$ cat config.mk
export PLATFORM = asap7
export DESIGN_NAME = bridge_sleep_seq
export DESIGN_NICKNAME = d
export VERILOG_FILES = /design/src/rtl/bridge_sleep_seq.sv
export SDC_FILE = /design/constraint.sdc
export NUM_CORES = 1
export LEC_CHECK = 0
export BUFFER_PORTS_ARGS = -buffer_cell BUFx2_ASAP7_75t_R
export CORE_MARGIN = 1
export CORE_UTILIZATION = 45
export CORNER = BC
export CTS_CLUSTER_SIZE = 30
export DETAILED_ROUTE_END_ITERATION = 8
export PLACE_DENSITY = 0.67
export SLEW_MARGIN = 5
export SYNTH_ARGS = -nofsm -noshare
export SYNTH_HDL_FRONTEND = slang
export SYNTH_SLANG_ARGS = --single-unit
$ cat constraint.sdc
# times in ps, capacitances in fF
create_clock -name i_clk -period 280 [get_ports i_clk]
set_input_delay 14 -clock i_clk [delete_from_list [all_inputs] [get_ports i_clk]]
set_output_delay 14 -clock i_clk [all_outputs]
set_load 2 [all_outputs]
$ cat src/rtl/bridge_sleep_seq.sv
// Sleep/wake sequencer for the AHB-AHB and AHB-APB bridges: gates and drains the
// source AHB, walks the bridge sleep handshakes downstream-first, and unwinds them on wake.
module bridge_sleep_seq #(
  parameter int unsigned IDLE_CYC = 4,
  parameter int unsigned TIMEOUT  = 16
) (
  input  logic       i_clk,
  input  logic       i_rst,
  input  logic       i_sleep_req,
  input  logic [1:0] i_htrans,
  input  logic       i_hready,
  output logic       o_bus_gate,
  output logic       o_apb_sink_sleep_req,
  output logic       o_apb_src_sleep_req,
  input  logic       i_apb_sink_sleep_ack,
  input  logic       i_apb_src_sleep_ack,
  output logic       o_ahb_sink_sleep_req,
  output logic       o_ahb_src_sleep_req,
  input  logic       i_ahb_sink_sleep_ack,
  input  logic       i_ahb_src_sleep_ack,
  output logic       o_sleep_ack,
  output logic       o_timeout_err
);

  // state      | meaning
  // RUN        | bus open, no bridge requests
  // DRAIN      | bus gated, counting consecutive idle cycles
  // APB_SINK.. | entry steps: raise one request, wait for its ack high
  // SLEEP      | all bridges asleep, o_sleep_ack high
  // W_AHB_SRC..| wake steps: drop one request, wait for its ack low
  // ABORT      | step timed out: requests dropped, wait for all acks low
  typedef enum logic [3:0] {
    RUN, DRAIN,
    APB_SINK, APB_SRC, AHB_SINK, AHB_SRC,
    SLEEP,
    W_AHB_SRC, W_AHB_SINK, W_APB_SRC, W_APB_SINK,
    ABORT
  } state_t;

  localparam logic [7:0] IDLE_TC   = 8'(IDLE_CYC - 1);
  localparam logic [7:0] STEP_LOAD = 8'(TIMEOUT - 1);

  state_t     state, state_nxt, step_adv;
  logic [7:0] idle_cnt, idle_cnt_nxt;
  logic [7:0] step_tmr, step_tmr_nxt;
  logic       retry_blk, retry_blk_nxt;
  logic       is_step, ack_ok, bus_idle;
  logic       gate_nxt, apb_sink_nxt, apb_src_nxt, ahb_sink_nxt, ahb_src_nxt;
  logic       sleep_ack_nxt, timeout_nxt;

  // Only htrans[1] distinguishes active transfers from IDLE/BUSY.
  logic       unused_htrans0;
  assign unused_htrans0 = i_htrans[0];

  assign bus_idle = !i_htrans[1] && i_hready;

  always_comb begin
    state_nxt     = state;
    step_adv      = state;
    idle_cnt_nxt  = 8'd0;
    step_tmr_nxt  = step_tmr;
    retry_blk_nxt = retry_blk;
    is_step       = 1'b0;
    ack_ok        = 1'b0;

    case (state)
      RUN:        if (i_sleep_req && !retry_blk) state_nxt = DRAIN;
      DRAIN: begin
        if (!i_sleep_req) begin
          state_nxt = RUN;
        end else if (bus_idle) begin
          if (idle_cnt == IDLE_TC) state_nxt = APB_SINK;
          else idle_cnt_nxt = idle_cnt + 8'd1;
        end
      end
      APB_SINK:   begin is_step = 1'b1; ack_ok =  i_apb_sink_sleep_ack; step_adv = APB_SRC;    end
      APB_SRC:    begin is_step = 1'b1; ack_ok =  i_apb_src_sleep_ack;  step_adv = AHB_SINK;   end
      AHB_SINK:   begin is_step = 1'b1; ack_ok =  i_ahb_sink_sleep_ack; step_adv = AHB_SRC;    end
      AHB_SRC:    begin is_step = 1'b1; ack_ok =  i_ahb_src_sleep_ack;  step_adv = SLEEP;      end
      SLEEP:      if (!i_sleep_req) state_nxt = W_AHB_SRC;
      W_AHB_SRC:  begin is_step = 1'b1; ack_ok = !i_ahb_src_sleep_ack;  step_adv = W_AHB_SINK; end
      W_AHB_SINK: begin is_step = 1'b1; ack_ok = !i_ahb_sink_sleep_ack; step_adv = W_APB_SRC;  end
      W_APB_SRC:  begin is_step = 1'b1; ack_ok = !i_apb_src_sleep_ack;  step_adv = W_APB_SINK; end
      W_APB_SINK: begin is_step = 1'b1; ack_ok = !i_apb_sink_sleep_ack; step_adv = RUN;        end
      ABORT: begin
        if (!(i_apb_sink_sleep_ack || i_apb_src_sleep_ack ||
              i_ahb_sink_sleep_ack || i_ahb_src_sleep_ack))
          state_nxt = RUN;
      end
      default:    state_nxt = RUN;
    endcase

    // An ack that arrives on the terminal-count cycle still wins over the timeout.
    if (is_step) begin
      if (ack_ok) state_nxt = step_adv;
      else if (step_tmr == 8'd0) state_nxt = ABORT;
    end

    if (state_nxt != state) step_tmr_nxt = STEP_LOAD;
    else if (is_step) step_tmr_nxt = step_tmr - 8'd1;

    timeout_nxt = (state_nxt == ABORT) && (state != ABORT);
    if (timeout_nxt) retry_blk_nxt = 1'b1;
    else if (!i_sleep_req) retry_blk_nxt = 1'b0;

    gate_nxt      = (state_nxt != RUN);
    apb_sink_nxt  = state_nxt inside {APB_SINK, APB_SRC, AHB_SINK, AHB_SRC, SLEEP,
                                      W_AHB_SRC, W_AHB_SINK, W_APB_SRC};
    apb_src_nxt   = state_nxt inside {APB_SRC, AHB_SINK, AHB_SRC, SLEEP,
                                      W_AHB_SRC, W_AHB_SINK};
    ahb_sink_nxt  = state_nxt inside {AHB_SINK, AHB_SRC, SLEEP, W_AHB_SRC};
    ahb_src_nxt   = state_nxt inside {AHB_SRC, SLEEP};
    sleep_ack_nxt = (state_nxt == SLEEP);
  end

  always_ff @(posedge i_clk) begin
    if (i_rst) begin
      state                <= RUN;
      idle_cnt             <= 8'd0;
      step_tmr             <= STEP_LOAD;
      retry_blk            <= 1'b0;
      o_bus_gate           <= 1'b0;
      o_apb_sink_sleep_req <= 1'b0;
      o_apb_src_sleep_req  <= 1'b0;
      o_ahb_sink_sleep_req <= 1'b0;
      o_ahb_src_sleep_req  <= 1'b0;
      o_sleep_ack          <= 1'b0;
      o_timeout_err        <= 1'b0;
    end else begin
      state                <= state_nxt;
      idle_cnt             <= idle_cnt_nxt;
      step_tmr             <= step_tmr_nxt;
      retry_blk            <= retry_blk_nxt;
      o_bus_gate           <= gate_nxt;
      o_apb_sink_sleep_req <= apb_sink_nxt;
      o_apb_src_sleep_req  <= apb_src_nxt;
      o_ahb_sink_sleep_req <= ahb_sink_nxt;
      o_ahb_src_sleep_req  <= ahb_src_nxt;
      o_sleep_ack          <= sleep_ack_nxt;
      o_timeout_err        <= timeout_nxt;
    end
  end

endmodule

==> impl_table.tex, run 1 <==
\begin{tabular}{lr}
\hline
Metric & Value \\
\hline
\multicolumn{2}{l}{\textbf{Die}} \\
\quad Vertical die dimension & 9.38 um \\
\quad Floorplan row count & 27 \\
\quad Core area & 53.5 sq um \\
\quad IO Count & 17 \\
\quad Horizontal extent of the die & 9.38 um \\
\quad Area of the die & 88.1 sq um \\
\quad Starting utilization of the core area & 45.8\% \\
\multicolumn{2}{l}{\textbf{Finish}} \\
\quad Area Growth Syn to Fin & 13.7\% \\
\quad Sequential cell area in the final layout & 7.87 sq um \\
\quad Commonest cells after routing, fill and taps aside & 27 x DFFHQNx1\_ASAP7\_75t\_R, 20 x BUFx2\_ASAP7\_75t\_R, 19 x INVx1\_ASAP7\_75t\_R \\
\quad Most common cell after layout, fill and taps aside & DFFHQNx1\_ASAP7\_75t\_R \\
\quad Number of cells in the finished layout apart from fillers & 270 \\
\quad Nets & 227 \\
\quad Total inserted antenna cells & 0 \\
\quad Fin area & 27.9 sq um \\
\quad Fraction of layout instances using a drive strength above 1 & 42.6\% \\
\quad Final-layout fill cell count & 297 \\
\quad Multi-input combinational cell area & 14.7 sq um \\
\multicolumn{2}{l}{\textbf{STA}} \\
\quad Final count of negative-setup-slack endpoints & 0 \\
\quad Max-slew violation count & 0 \\
\quad Setup TNS & 0 ps \\
\quad Maximum clock rate & 3.65 GHz \\
\quad Clock skew & 3.73 ps \\
\quad Share of the clock period used by the worst path after layout & 98.0\% \\
\quad Max transition margin & 83.5\% \\
\quad Endpoints failing hold & 0 \\
\quad Pin slew with the least headroom to its limit & 52.9 ps \\
\quad Final period demand of the worst path & 274 ps \\
\quad RSZ-0062 raised after global routing & no \\
\multicolumn{2}{l}{\textbf{Clock tree}} \\
\quad Deepest level of the CTS H-tree & 1 \\
\quad Worst-Skew Late Latency & 38 ps \\
\quad Clock sinks & 27 \\
\quad Clock root buffer & BUFx2\_ASAP7\_75t\_R \\
\quad Num CTS Buffers & 3 \\
\quad Maximum clock insertion buffer count & 2 \\
\quad TritonCTS clock tree & built \\
\quad Clk pin slew, worst setup/hold paths & 33 ps \\
\multicolumn{2}{l}{\textbf{Synth}} \\
\quad Cell type contributing the most total cell area after synthesis & DFFHQNx1\_ASAP7\_75t\_R \\
\quad \#FFs+latches synth & 27 \\
\quad Count of cell types in the netlist & 37 \\
\quad Synth top area share & 32.1\% \\
\quad Mean post-synth cell area & 0.130 sq um \\
\quad Number of instances in the synthesized netlist & 189 \\
\quad Async SR Flop Fraction & 0\% \\
\quad Count of synthesis-stage warnings from yosys & 1 \\
\quad Synth area leaders & DFFHQNx1\_ASAP7\_75t\_R 32\%, AND3x1\_ASAP7\_75t\_R 5.7\%, XOR2x2\_ASAP7\_75t\_R 4.6\%, NOR2x1\_ASAP7\_75t\_R 4.3\%, OA211x2\_ASAP7\_75t\_R 4.3\% \\
\quad Number of nets produced by synthesis & 199 \\
\quad Dominant synthesized flop cell & DFFHQNx1\_ASAP7\_75t\_R \\
\quad Post-Syn Area & 24.5 sq um \\
\quad Sequential share of the synthesized area & 32.1\% \\
\multicolumn{2}{l}{\textbf{Route}} \\
\quad Count of unresolved DRC violations after routing & 0 \\
\quad First drt pass iteration count & 3 \\
\quad Number of DRC markers in iteration 0 & 39 \\
\quad Number of routed nets with antenna violations & 0 \\
\quad Routed vias & 1720 \\
\quad Sum of routed wire length over all layers & 414 um \\
\quad WL/cell & 1.53 um \\
\quad Number of vias per cell after detailed routing & 6.37 \\
\multicolumn{2}{l}{\textbf{Min path}} \\
\quad Worst Hold Endpoint & retry\_blk \\
\quad Start point of the worst min-delay path & i\_rst \\
\quad Worst Hold Class & input pin to flip-flop \\
\quad Worst hold path cell count & 3 \\
\multicolumn{2}{l}{\textbf{Place}} \\
\quad Post-placement cell area & 27.5 sq um \\
\quad IO buf count & 15 \\
\quad Post-detailed-placement half-perimeter wirelength & 327 um \\
\quad Routability congestion estimate & 0.532 \\
\quad Placed insts & 265 \\
\multicolumn{2}{l}{\textbf{Worst setup path}} \\
\quad Startpoint of the most critical register-to-register path & state[2] \\
\quad Setup crit start kind & flip-flop \\
\quad Destination of the worst register-to-register timing path & step\_tmr[6] \\
\quad Critical Path AT & 311 ps \\
\quad Worst setup EP type & flip-flop \\
\quad Count of cells along the worst register-to-register path & 8 \\
\quad Biggest fanout along the worst timing path & 8 \\
\quad Reg2Reg Setup Slack & 6 ps \\
\quad Category of the most critical setup path & flip-flop to flip-flop \\
\quad Required time of the critical path & 317 ps \\
\multicolumn{2}{l}{\textbf{GRT}} \\
\quad Congestion Overflow GR & 0 \\
\quad Number of global-route vias before repair & 1550 \\
\quad Largest net degree at the start of global routing & 15 \\
\quad Global-route usage over all layers & 5.94\% \\
\quad Global-route wire length before repair & 686 um \\
\multicolumn{2}{l}{\textbf{Pwr}} \\
\quad Combinational power share & 11.1\% \\
\quad Clock share of power & 26.5\% \\
\quad Net switching power & 0.0580 mW \\
\quad Internal power component & 0.175 mW \\
\quad Sequential group share of total power & 62.5\% \\
\quad Switch share & 24.9\% \\
\quad Power density of the placed cells & 8370 nW/um\^{}2 \\
\quad Lkg Pwr & 18.9 nW \\
\quad IR drop worst, VDD & 0.00201 V \\
\multicolumn{2}{l}{\textbf{Flow run}} \\
\quad Number of max-cap violations & 0 \\
\multicolumn{2}{l}{\textbf{Run status}} \\
\quad Result of the run & finished, final reports clean \\
\hline
\end{tabular}
## state kept, by name (all words and copies together) (netlist names)
| signal | count |
|---|---|
| o_apb_sink_sleep_req | 1 |
| o_ahb_src_sleep_req | 1 |
| o_bus_gate | 1 |
| o_apb_src_sleep_req | 1 |
| state | 4 |
| o_timeout_err | 1 |
| step_tmr | 8 |
| o_sleep_ack | 1 |
| idle_cnt | 8 |
| retry_blk | 1 |
## timing repair
item,in CTS,in global routing
gates resized for setup,0,0
hold buffers,1,0
setup buffers,0,0
hold endpoints to repair,7,0
## power groups by stage
| stage | clock network [mW] | logic [mW] | registers [mW] |
|---|---|---|---|
| 6_report | 0.0618 | 0.0259 | 0.146 |
| 5_1_grt | 0.0668 | 0.0269 | 0.146 |
| 4_1_cts | 0.0634 | 0.0259 | 0.146 |
| 3_5_place_dp | 0 | 0.0256 | 0.152 |
| 3_3_place_gp | 0 | 0.0256 | 0.152 |
| 2_1_floorplan | 0 | 0.0219 | 0.152 |
## kinds of logic after synthesis
| logic type | share of synthesized area [%] |
|---|---|
| buffers and inverters | 7.84 |
| and+or+nand+nor | 34.1 |
| xor gates and xnor gates | 8.50 |
| DFF | 32.1 |
| AOI/OAI and AO/OA | 17.5 |
## layout make-up
type	count	area share, %
Multi-Input combinational cell	133	52.8
Sequential cell	27	28.2
Timing Repair Buffer	31	8.88
Tap cell	54	5.64
Inverter	21	3.40
Clock buffer	4	1.04
## synthesized netlist by cell type, drive strengths merged (3+ instances only)
cell type  count
AND3          16
AND2          11
XNOR2          6
AND4          10
OR4            5
NOR2          12
XOR2           7
NAND3          5
AND5           3
OA21           6
OR3            6
DFFHQN        27
OA211          9
BUF            8
NAND2          8
OR2            7
INV           21
AO21           8
AOI21          4
## how the worst max path moves through the flow
stage	slack [ps]	start	end	cells after the start
2_1_floorplan	12	state[3]	step_tmr[4]	9
3_3_place_gp	8	state[2]	step_tmr[4]	8
3_5_place_dp	6	state[2]	step_tmr[6]	8
4_1_cts	10	state[2]	step_tmr[4]	8
5_1_grt	0.9	state[2]	step_tmr[6]	8
6_report	6	state[2]	step_tmr[6]	8
## worst max-delay path, cell delays in order (launching register included)
cell and delay [ps]:
DFFHQNx1_ASAP7_75t_R 62, INVx2_ASAP7_75t_R 15, AND4x1_ASAP7_75t_R 16, OR4x2_ASAP7_75t_R 35, AO21x1_ASAP7_75t_R 22, OA211x2_ASAP7_75t_R 34
OA21x2_ASAP7_75t_R 19, OA211x2_ASAP7_75t_R 33, OA211x2_ASAP7_75t_R 34
## through the flow
stage	utilization [%]	hold WS (ps)	worst slack (ps)	power, mW
global placement	51.4	33.1	7.97	0.177
detailed placement	51.4	34.0	6.31	0.177
global route	52.1	3.38	0.922	0.240
floorplan	-	29.9	12.2	0.174
finish	52.1	3.35	5.71	0.234
CTS	52.1	3.37	9.57	0.235
## routing by layer
metal	up-vias	track usage, %	wire length [um]
M7	-	0	0
M6	0	0	0
M5	0	1.22	7
M4	12	1.35	29
M3	70	11.7	200
M2	925	14.4	176
M1	713	-	-
(Power assumes the default switching activity.)
==> run 2, diff against run 1 <==
- CTS_BUF_LIST: default -> BUFx8_ASAP7_75t_R
==> impl_table.tex, run 2 (same netlist as run 1, synthesis figures left out) <==
\begin{tabular}{lr}
\hline
Metric & Value \\
\hline
\multicolumn{2}{l}{\textbf{Clock tree}} \\
\quad Num CTS Buffers & 3 (unchanged) \\
\quad Maximum clock insertion buffer count & 2 (unchanged) \\
\quad Clock root buffer & BUFx8\_ASAP7\_75t\_R (was BUFx2\_ASAP7\_75t\_R) \\
\quad Worst-Skew Late Latency & 36 ps (was 38 ps) \\
\quad Deepest level of the CTS H-tree & 1 (unchanged) \\
\quad Clock sinks & 27 (unchanged) \\
\quad TritonCTS clock tree & built (unchanged) \\
\quad Clk pin slew, worst setup/hold paths & 16 ps (was 33 ps) \\
\multicolumn{2}{l}{\textbf{STA}} \\
\quad Final count of negative-setup-slack endpoints & 0 (unchanged) \\
\quad Maximum clock rate & 3.66 GHz (was 3.65 GHz) \\
\quad Final WS setup & 7.05 ps (was 5.71 ps) \\
\quad Pin slew with the least headroom to its limit & 53.1 ps (was 52.9 ps) \\
\quad Final period demand of the worst path & 273 ps (was 274 ps) \\
\quad RSZ-0062 raised after global routing & no (unchanged) \\
\quad Max-slew violation count & 0 (unchanged) \\
\quad Setup TNS & 0 ps (unchanged) \\
\quad Max transition margin & 83.4\% (was 83.5\%) \\
\quad Endpoints failing hold & 0 (unchanged) \\
\quad Clock skew & 2.39 ps (was 3.73 ps) \\
\quad Share of the clock period used by the worst path after layout & 97.5\% (was 98.0\%) \\
\multicolumn{2}{l}{\textbf{Pwr}} \\
\quad Internal power component & 0.207 mW (was 0.175 mW) \\
\quad Power density of the placed cells & 9510 nW/um\^{}2 (was 8370 nW/um\^{}2) \\
\quad Net switching power & 0.0615 mW (was 0.0580 mW) \\
\quad Combinational power share & 9.7\% (was 11.1\%) \\
\quad Sequential group share of total power & 54.6\% (was 62.5\%) \\
\quad Post-route total power & 0.268 mW (was 0.234 mW) \\
\quad Clock share of power & 35.7\% (was 26.5\%) \\
\quad Lkg Pwr & 19.2 nW (was 18.9 nW) \\
\quad Switch share & 22.9\% (was 24.9\%) \\
\quad IR drop worst, VDD & 0.00257 V (was 0.00201 V) \\
\multicolumn{2}{l}{\textbf{Finish}} \\
\quad Area Growth Syn to Fin & 14.9\% (was 13.7\%) \\
\quad Final-layout fill cell count & 291 (was 297) \\
\quad Total inserted antenna cells & 0 (unchanged) \\
\quad Commonest cells after routing, fill and taps aside & 27 x DFFHQNx1\_ASAP7\_75t\_R, 20 x INVx1\_ASAP7\_75t\_R, 16 x AND3x1\_ASAP7\_75t\_R, 16 x BUFx2\_ASAP7\_75t\_R, 15 x BUFx3\_ASAP7\_75t\_R (was 27 x DFFHQNx1\_ASAP7\_75t\_R, 20 x BUFx2\_ASAP7\_75t\_R, 19 x INVx1\_ASAP7\_75t\_R) \\
\quad Finished Core Util & 52.6\% (was 52.1\%) \\
\quad Biggest registers after layout & idle\_cnt x8, step\_tmr x8, state x4 (unchanged) \\
\quad Nets & 227 (unchanged) \\
\quad Most common cell after layout, fill and taps aside & DFFHQNx1\_ASAP7\_75t\_R (unchanged) \\
\quad Multi-input combinational cell area & 14.7 sq um (unchanged) \\
\quad Sequential cell area in the final layout & 7.87 sq um (unchanged) \\
\quad Fraction of layout instances using a drive strength above 1 & 42.1\% (was 42.6\%) \\
\multicolumn{2}{l}{\textbf{Die}} \\
\quad Starting utilization of the core area & 45.8\% (unchanged) \\
\quad Vertical die dimension & 9.38 um (unchanged) \\
\quad Core area & 53.5 sq um (unchanged) \\
\quad Horizontal extent of the die & 9.38 um (unchanged) \\
\quad IO Count & 17 (unchanged) \\
\quad Area of the die & 88.1 sq um (unchanged) \\
\quad Floorplan row count & 27 (unchanged) \\
\multicolumn{2}{l}{\textbf{Route}} \\
\quad Number of DRC markers in iteration 0 & 44 (was 39) \\
\quad Routed vias & 1714 (was 1720) \\
\quad First drt pass iteration count & 2 (was 3) \\
\quad Number of vias per cell after detailed routing & 6.35 (was 6.37) \\
\quad WL/cell & 1.57 um (was 1.53 um) \\
\quad Count of unresolved DRC violations after routing & 0 (unchanged) \\
\quad M2 wire length & 176 um (unchanged) \\
\quad Number of routed nets with antenna violations & 0 (unchanged) \\
\quad M4 Wirelength & 33 um (was 29 um) \\
\quad Sum of routed wire length over all layers & 424 um (was 414 um) \\
\quad M3 layer wire length in the routed design & 206 um (was 200 um) \\
\multicolumn{2}{l}{\textbf{Worst setup path}} \\
\quad Setup crit start kind & flip-flop (unchanged) \\
\quad Worst setup EP type & flip-flop (unchanged) \\
\quad Category of the most critical setup path & flip-flop to flip-flop (unchanged) \\
\quad Biggest fanout along the worst timing path & 8 (unchanged) \\
\quad Reg2Reg Setup Slack & 7 ps (was 6 ps) \\
\quad Required time of the critical path & 314 ps (was 317 ps) \\
\quad Critical Path AT & 307 ps (was 311 ps) \\
\quad Startpoint of the most critical register-to-register path & state[2] (unchanged) \\
\quad Count of cells along the worst register-to-register path & 8 (unchanged) \\
\quad Destination of the worst register-to-register timing path & step\_tmr[6] (unchanged) \\
\multicolumn{2}{l}{\textbf{Flow run}} \\
\quad Number of max-cap violations & 0 (unchanged) \\
\multicolumn{2}{l}{\textbf{Place}} \\
\quad Post-detailed-placement half-perimeter wirelength & 327 um (unchanged) \\
\quad IO buf count & 15 (unchanged) \\
\quad Routability congestion estimate & 0.532 (unchanged) \\
\quad Dpl ws & 6.31 ps (unchanged) \\
\multicolumn{2}{l}{\textbf{GRT}} \\
\quad Global-route usage over all layers & 6.04\% (was 5.94\%) \\
\quad Number of global-route vias before repair & 1543 (was 1550) \\
\quad Largest net degree at the start of global routing & 15 (unchanged) \\
\quad Global-route wire length before repair & 692 um (was 686 um) \\
\quad Congestion Overflow GR & 0 (unchanged) \\
\multicolumn{2}{l}{\textbf{Min path}} \\
\quad Start point of the worst min-delay path & i\_rst (unchanged) \\
\quad Worst hold path cell count & 3 (unchanged) \\
\quad Worst Hold Endpoint & retry\_blk (unchanged) \\
\quad Worst Hold Class & input pin to flip-flop (unchanged) \\
\multicolumn{2}{l}{\textbf{Run status}} \\
\quad Result of the run & finished, final reports clean (unchanged) \\
\hline
\end{tabular}
-- run 2: cell type report --
| class | count | area share (%) |
|---|---|---|
| multi-input cells | 133 | 52.3 |
| flip-flops and latches | 27 | 27.9 |
| repair buffers | 31 | 8.79 |
| well taps | 54 | 5.59 |
| inverters | 21 | 3.36 |
| clock buffers | 3 | 1.86 |
| clock inverters | 1 | 0.155 |
-- run 2: per-stage QoR --
| step | hold slack (ps) | area (sq um) | instances |
|---|---|---|---|
| 2_1_floorplan | 29.9 | 24.5 | 189 |
| 4_1_cts | 7.71 | 28.2 | 270 |
| 6_report | 6.54 | 28.2 | 270 |
| 3_5_place_dp | 34.0 | 27.5 | 265 |
| 5_1_grt | 7.82 | 28.2 | 270 |
| 3_3_place_gp | 33.1 | 27.5 | 265 |
-- run 2: repair_timing --
item / CTS / global route
setup buffers: 0 / 0
hold buffers: 1 / 0
resized for setup: 0 / 0
hold endpoints to repair: 6 / 0
-- run 2: how the worst max path moves through the flow --
stage | to | slack, ps | startpoint | cells after the start
2_1_floorplan | step_tmr[4] | 12 | state[3] | 9
3_3_place_gp | step_tmr[4] | 8 | state[2] | 8
3_5_place_dp | step_tmr[6] | 6 | state[2] | 8
4_1_cts | step_tmr[4] | 12 | state[2] | 8
5_1_grt | step_tmr[6] | 3 | state[2] | 8
6_report | step_tmr[6] | 7 | state[2] | 8
-- run 2: metal layers --
layer	global-route usage [%]	share of wire, %	vias up
M1	-	-	713
M6	0	0	0
M3	11.7	49	71
M2	14.4	42	918
M5	1.36	1.7	0
M4	1.82	7.8	12
M7	0	0	-
-- run 2: critical path, cell delays in order, from the launching register on --
cell and delay (ps):
DFFHQNx1_ASAP7_75t_R 59, INVx2_ASAP7_75t_R 15, AND4x1_ASAP7_75t_R 16, OR4x2_ASAP7_75t_R 35, AO21x1_ASAP7_75t_R 22, OA211x2_ASAP7_75t_R 34, OA21x2_ASAP7_75t_R 19, OA211x2_ASAP7_75t_R 33
OA211x2_ASAP7_75t_R 34
-- run 2: power groups by stage --
stage                     Sequential [mW]  Combinational [mW]  Clock [mW]
after global routing                0.147              0.0269      0.0997
after global placement              0.152              0.0256           0
after floorplan                     0.152              0.0219           0
after CTS                           0.147              0.0259      0.0963
after detailed placement            0.152              0.0256           0
final                               0.146              0.0259      0.0958
==> run 3, diff against run 2 <==
- CELL_PAD_IN_SITES_DETAIL_PLACEMENT: default -> 1
- CELL_PAD_IN_SITES_GLOBAL_PLACEMENT: default -> 2
- CORE_MARGIN: 1 -> 1.5
- CORE_UTILIZATION: 45 -> 39
- CTS_BUF_LIST: BUFx8_ASAP7_75t_R -> BUFx16f_ASAP7_75t_R
- PLACE_DENSITY: 0.67 -> 0.82
==> impl_table.tex, run 3 (same netlist as run 1, synthesis figures left out) <==
\begin{tabular}{lr}
\hline
Metric & Value \\
\hline
\multicolumn{2}{l}{\textbf{Finish}} \\
\quad Nets & 225 (was 227) \\
\quad Total inserted antenna cells & 0 (unchanged) \\
\quad Final-layout fill cell count & 400 (was 291) \\
\quad Fraction of layout instances using a drive strength above 1 & 42.5\% (was 42.1\%) \\
\quad Commonest cells after routing, fill and taps aside & 26 x DFFHQNx1\_ASAP7\_75t\_R, 19 x INVx1\_ASAP7\_75t\_R, 16 x AND3x1\_ASAP7\_75t\_R (was 27 x DFFHQNx1\_ASAP7\_75t\_R, 20 x INVx1\_ASAP7\_75t\_R, 16 x AND3x1\_ASAP7\_75t\_R, 16 x BUFx2\_ASAP7\_75t\_R, 15 x BUFx3\_ASAP7\_75t\_R) \\
\quad Finished Core Util & 48.4\% (was 52.6\%) \\
\quad Multi-input combinational cell area & 14.7 sq um (unchanged) \\
\quad Biggest registers after layout & idle\_cnt x8, step\_tmr x8, state x4 (unchanged) \\
\quad Sequential cell area in the final layout & 7.89 sq um (was 7.87 sq um) \\
\quad Fin area & 28.9 sq um (was 28.2 sq um) \\
\quad Area Growth Syn to Fin & 17.6\% (was 14.9\%) \\
\quad Most common cell after layout, fill and taps aside & DFFHQNx1\_ASAP7\_75t\_R (unchanged) \\
\multicolumn{2}{l}{\textbf{STA}} \\
\quad Max transition margin & 86.0\% (was 83.4\%) \\
\quad Share of the clock period used by the worst path after layout & 97.0\% (was 97.5\%) \\
\quad Endpoints failing hold & 0 (unchanged) \\
\quad Final count of negative-setup-slack endpoints & 0 (unchanged) \\
\quad Final WS setup & 8.32 ps (was 7.05 ps) \\
\quad Max-slew violation count & 0 (unchanged) \\
\quad Clock skew & 1.42 ps (was 2.39 ps) \\
\quad Setup TNS & 0 ps (unchanged) \\
\quad Maximum clock rate & 3.68 GHz (was 3.66 GHz) \\
\quad Fin Hold WS & 1.68 ps (was 6.54 ps) \\
\quad Pin slew with the least headroom to its limit & 44.7 ps (was 53.1 ps) \\
\quad RSZ-0062 raised after global routing & no (unchanged) \\
\quad Final period demand of the worst path & 272 ps (was 273 ps) \\
\multicolumn{2}{l}{\textbf{Clock tree}} \\
\quad Cts-stage hold buffer count & 0 (was 1) \\
\quad Post-CTS Setup Repair Bufs & 0 (unchanged) \\
\quad Maximum clock insertion buffer count & 2 (unchanged) \\
\quad Clock root buffer & BUFx16f\_ASAP7\_75t\_R (was BUFx8\_ASAP7\_75t\_R) \\
\quad Deepest level of the CTS H-tree & 1 (unchanged) \\
\quad Worst-Skew Late Latency & 29 ps (was 36 ps) \\
\quad TritonCTS clock tree & built (unchanged) \\
\quad \# resized after CTS & 0 (unchanged) \\
\quad Num CTS Buffers & 3 (unchanged) \\
\quad Clk pin slew, worst setup/hold paths & 10 ps (was 16 ps) \\
\quad Clock sinks & 27 (unchanged) \\
\multicolumn{2}{l}{\textbf{Route}} \\
\quad Number of routed nets with antenna violations & 0 (unchanged) \\
\quad Routed vias & 1764 (was 1714) \\
\quad Number of DRC markers in iteration 0 & 31 (was 44) \\
\quad Number of vias per cell after detailed routing & 6.53 (was 6.35) \\
\quad First drt pass iteration count & 3 (was 2) \\
\quad Sum of routed wire length over all layers & 479 um (was 424 um) \\
\quad WL/cell & 1.77 um (was 1.57 um) \\
\quad Count of unresolved DRC violations after routing & 0 (unchanged) \\
\multicolumn{2}{l}{\textbf{Place}} \\
\quad Dpl ws & 5.38 ps (was 6.31 ps) \\
\quad Post-placement cell area & 27.6 sq um (was 27.5 sq um) \\
\quad Routability congestion estimate & 0.533 (was 0.532) \\
\quad Post-detailed-placement half-perimeter wirelength & 377 um (was 327 um) \\
\quad IO buf count & 15 (unchanged) \\
\multicolumn{2}{l}{\textbf{Die}} \\
\quad Horizontal extent of the die & 10.9 um (was 9.38 um) \\
\quad Floorplan row count & 28 (was 27) \\
\quad Area of the die & 120 sq um (was 88.1 sq um) \\
\quad Starting utilization of the core area & 41.2\% (was 45.8\%) \\
\quad Core area & 59.6 sq um (was 53.5 sq um) \\
\quad Vertical die dimension & 10.9 um (was 9.38 um) \\
\quad IO Count & 17 (unchanged) \\
\multicolumn{2}{l}{\textbf{Worst setup path}} \\
\quad Setup crit start kind & flip-flop (unchanged) \\
\quad Required time of the critical path & 298 ps (was 314 ps) \\
\quad Worst setup EP type & flip-flop (unchanged) \\
\quad Highest cell delay on the worst timing path & 52 ps (was 59 ps) \\
\quad Category of the most critical setup path & flip-flop to flip-flop (unchanged) \\
\quad Reg2Reg Setup Slack & 8 ps (was 7 ps) \\
\quad Critical-path top delay cell & DFFHQNx1\_ASAP7\_75t\_R (unchanged) \\
\quad CP Buf/Inv Count & 2 (was 1) \\
\quad Biggest fanout along the worst timing path & 11 (was 8) \\
\quad Critical Path AT & 290 ps (was 307 ps) \\
\quad Cells along the critical path & BUFx3 > AND3x1 > AO211x2 > AOI21x1 > OR4x1 > OA211x2 > OA211x2 > BUFx3 > NAND3x1 (was INVx2 > AND4x1 > OR4x2 > AO21x1 > OA211x2 > OA21x2 > OA211x2 > OA211x2) \\
\quad Family with the most delay on the worst path & compound AO/OA/AOI/OAI gates (unchanged) \\
\multicolumn{2}{l}{\textbf{GRT}} \\
\quad Number of global-route vias before repair & 1742 (was 1543) \\
\quad Congestion Overflow GR & 0 (unchanged) \\
\quad Global-route wire length before repair & 797 um (was 692 um) \\
\quad Global-route usage over all layers & 4.93\% (was 6.04\%) \\
\quad Largest net degree at the start of global routing & 17 (was 15) \\
\multicolumn{2}{l}{\textbf{Pwr}} \\
\quad Internal power component & 0.288 mW (was 0.207 mW) \\
\quad IR drop worst, VDD & 0.00574 V (was 0.00257 V) \\
\quad Switch share & 19.9\% (was 22.9\%) \\
\quad Power density of the placed cells & 12500 nW/um\^{}2 (was 9510 nW/um\^{}2) \\
\quad Net switching power & 0.0717 mW (was 0.0615 mW) \\
\quad Combinational power share & 7.3\% (was 9.7\%) \\
\quad Clock share of power & 51.7\% (was 35.7\%) \\
\quad Lkg Pwr & 20.0 nW (was 19.2 nW) \\
\quad Sequential group share of total power & 41.0\% (was 54.6\%) \\
\multicolumn{2}{l}{\textbf{Flow run}} \\
\quad Number of max-cap violations & 0 (unchanged) \\
\multicolumn{2}{l}{\textbf{Min path}} \\
\quad Worst Hold Class & input pin to flip-flop (unchanged) \\
\multicolumn{2}{l}{\textbf{Run status}} \\
\quad Result of the run & finished, final reports clean (unchanged) \\
\hline
\end{tabular}
-- run 3: changes by cell type in the layout (fill, tap and decap cells not counted), sizes merged --
cell,before,now
BUF,34,33
INV,22,21
-- run 3: worst reg2reg max path, stage delays in order, from the launching register on --
cell                  delay, ps
DFFHQNx1_ASAP7_75t_R         52
BUFx3_ASAP7_75t_R            29
AND3x1_ASAP7_75t_R           25
AO211x2_ASAP7_75t_R          25
AOI21x1_ASAP7_75t_R          11
OR4x1_ASAP7_75t_R            27
OA211x2_ASAP7_75t_R          25
OA211x2_ASAP7_75t_R          30
BUFx3_ASAP7_75t_R            21
NAND3x1_ASAP7_75t_R          16
-- run 3: per-layer routing --
layer	wire length [um]	vias up	GRT usage [%]
M6	0	0	0
M5	6	0	0.989
M2	200	981	10.8
M3	245	65	10.5
M1	-	709	-
M7	0	-	0
M4	26	9	1.29
-- run 3: power groups by stage --
stage	registers (mW)	logic, mW	clock network [mW]
after floorplan	0.152	0.0219	0
after global placement	0.152	0.0259	0
after detailed placement	0.152	0.0262	0
after CTS	0.148	0.0264	0.188
after global routing	0.147	0.0273	0.191
final	0.148	0.0262	0.186
-- run 3: final cells by class --
class                           count  share of cell area [%]
Inverter                           21                    3.28
Tap cell                           56                    5.66
Sequential cell                    27                    27.3
Clock buffer                        4                    4.44
Multi-Input combinational cell    133                    51.1
Timing Repair Buffer               29                    8.23
-- run 3: through the flow --
stage                     instances  total power, mW
after global placement          266            0.178
after detailed placement        266            0.178
final                           270            0.360
after floorplan                 189            0.174
after global routing            270            0.366
after CTS                       270            0.361
-- run 3: path summary, 6_finish.rpt --
kind | startpoint | cells past startpoint | end
max | state[3] | 9 | step_tmr[1]
min | i_rst | 2 | retry_blk
max reg2reg | state[3] | 9 | step_tmr[1]
min reg2reg | idle_cnt[6] | 2 | idle_cnt[6]
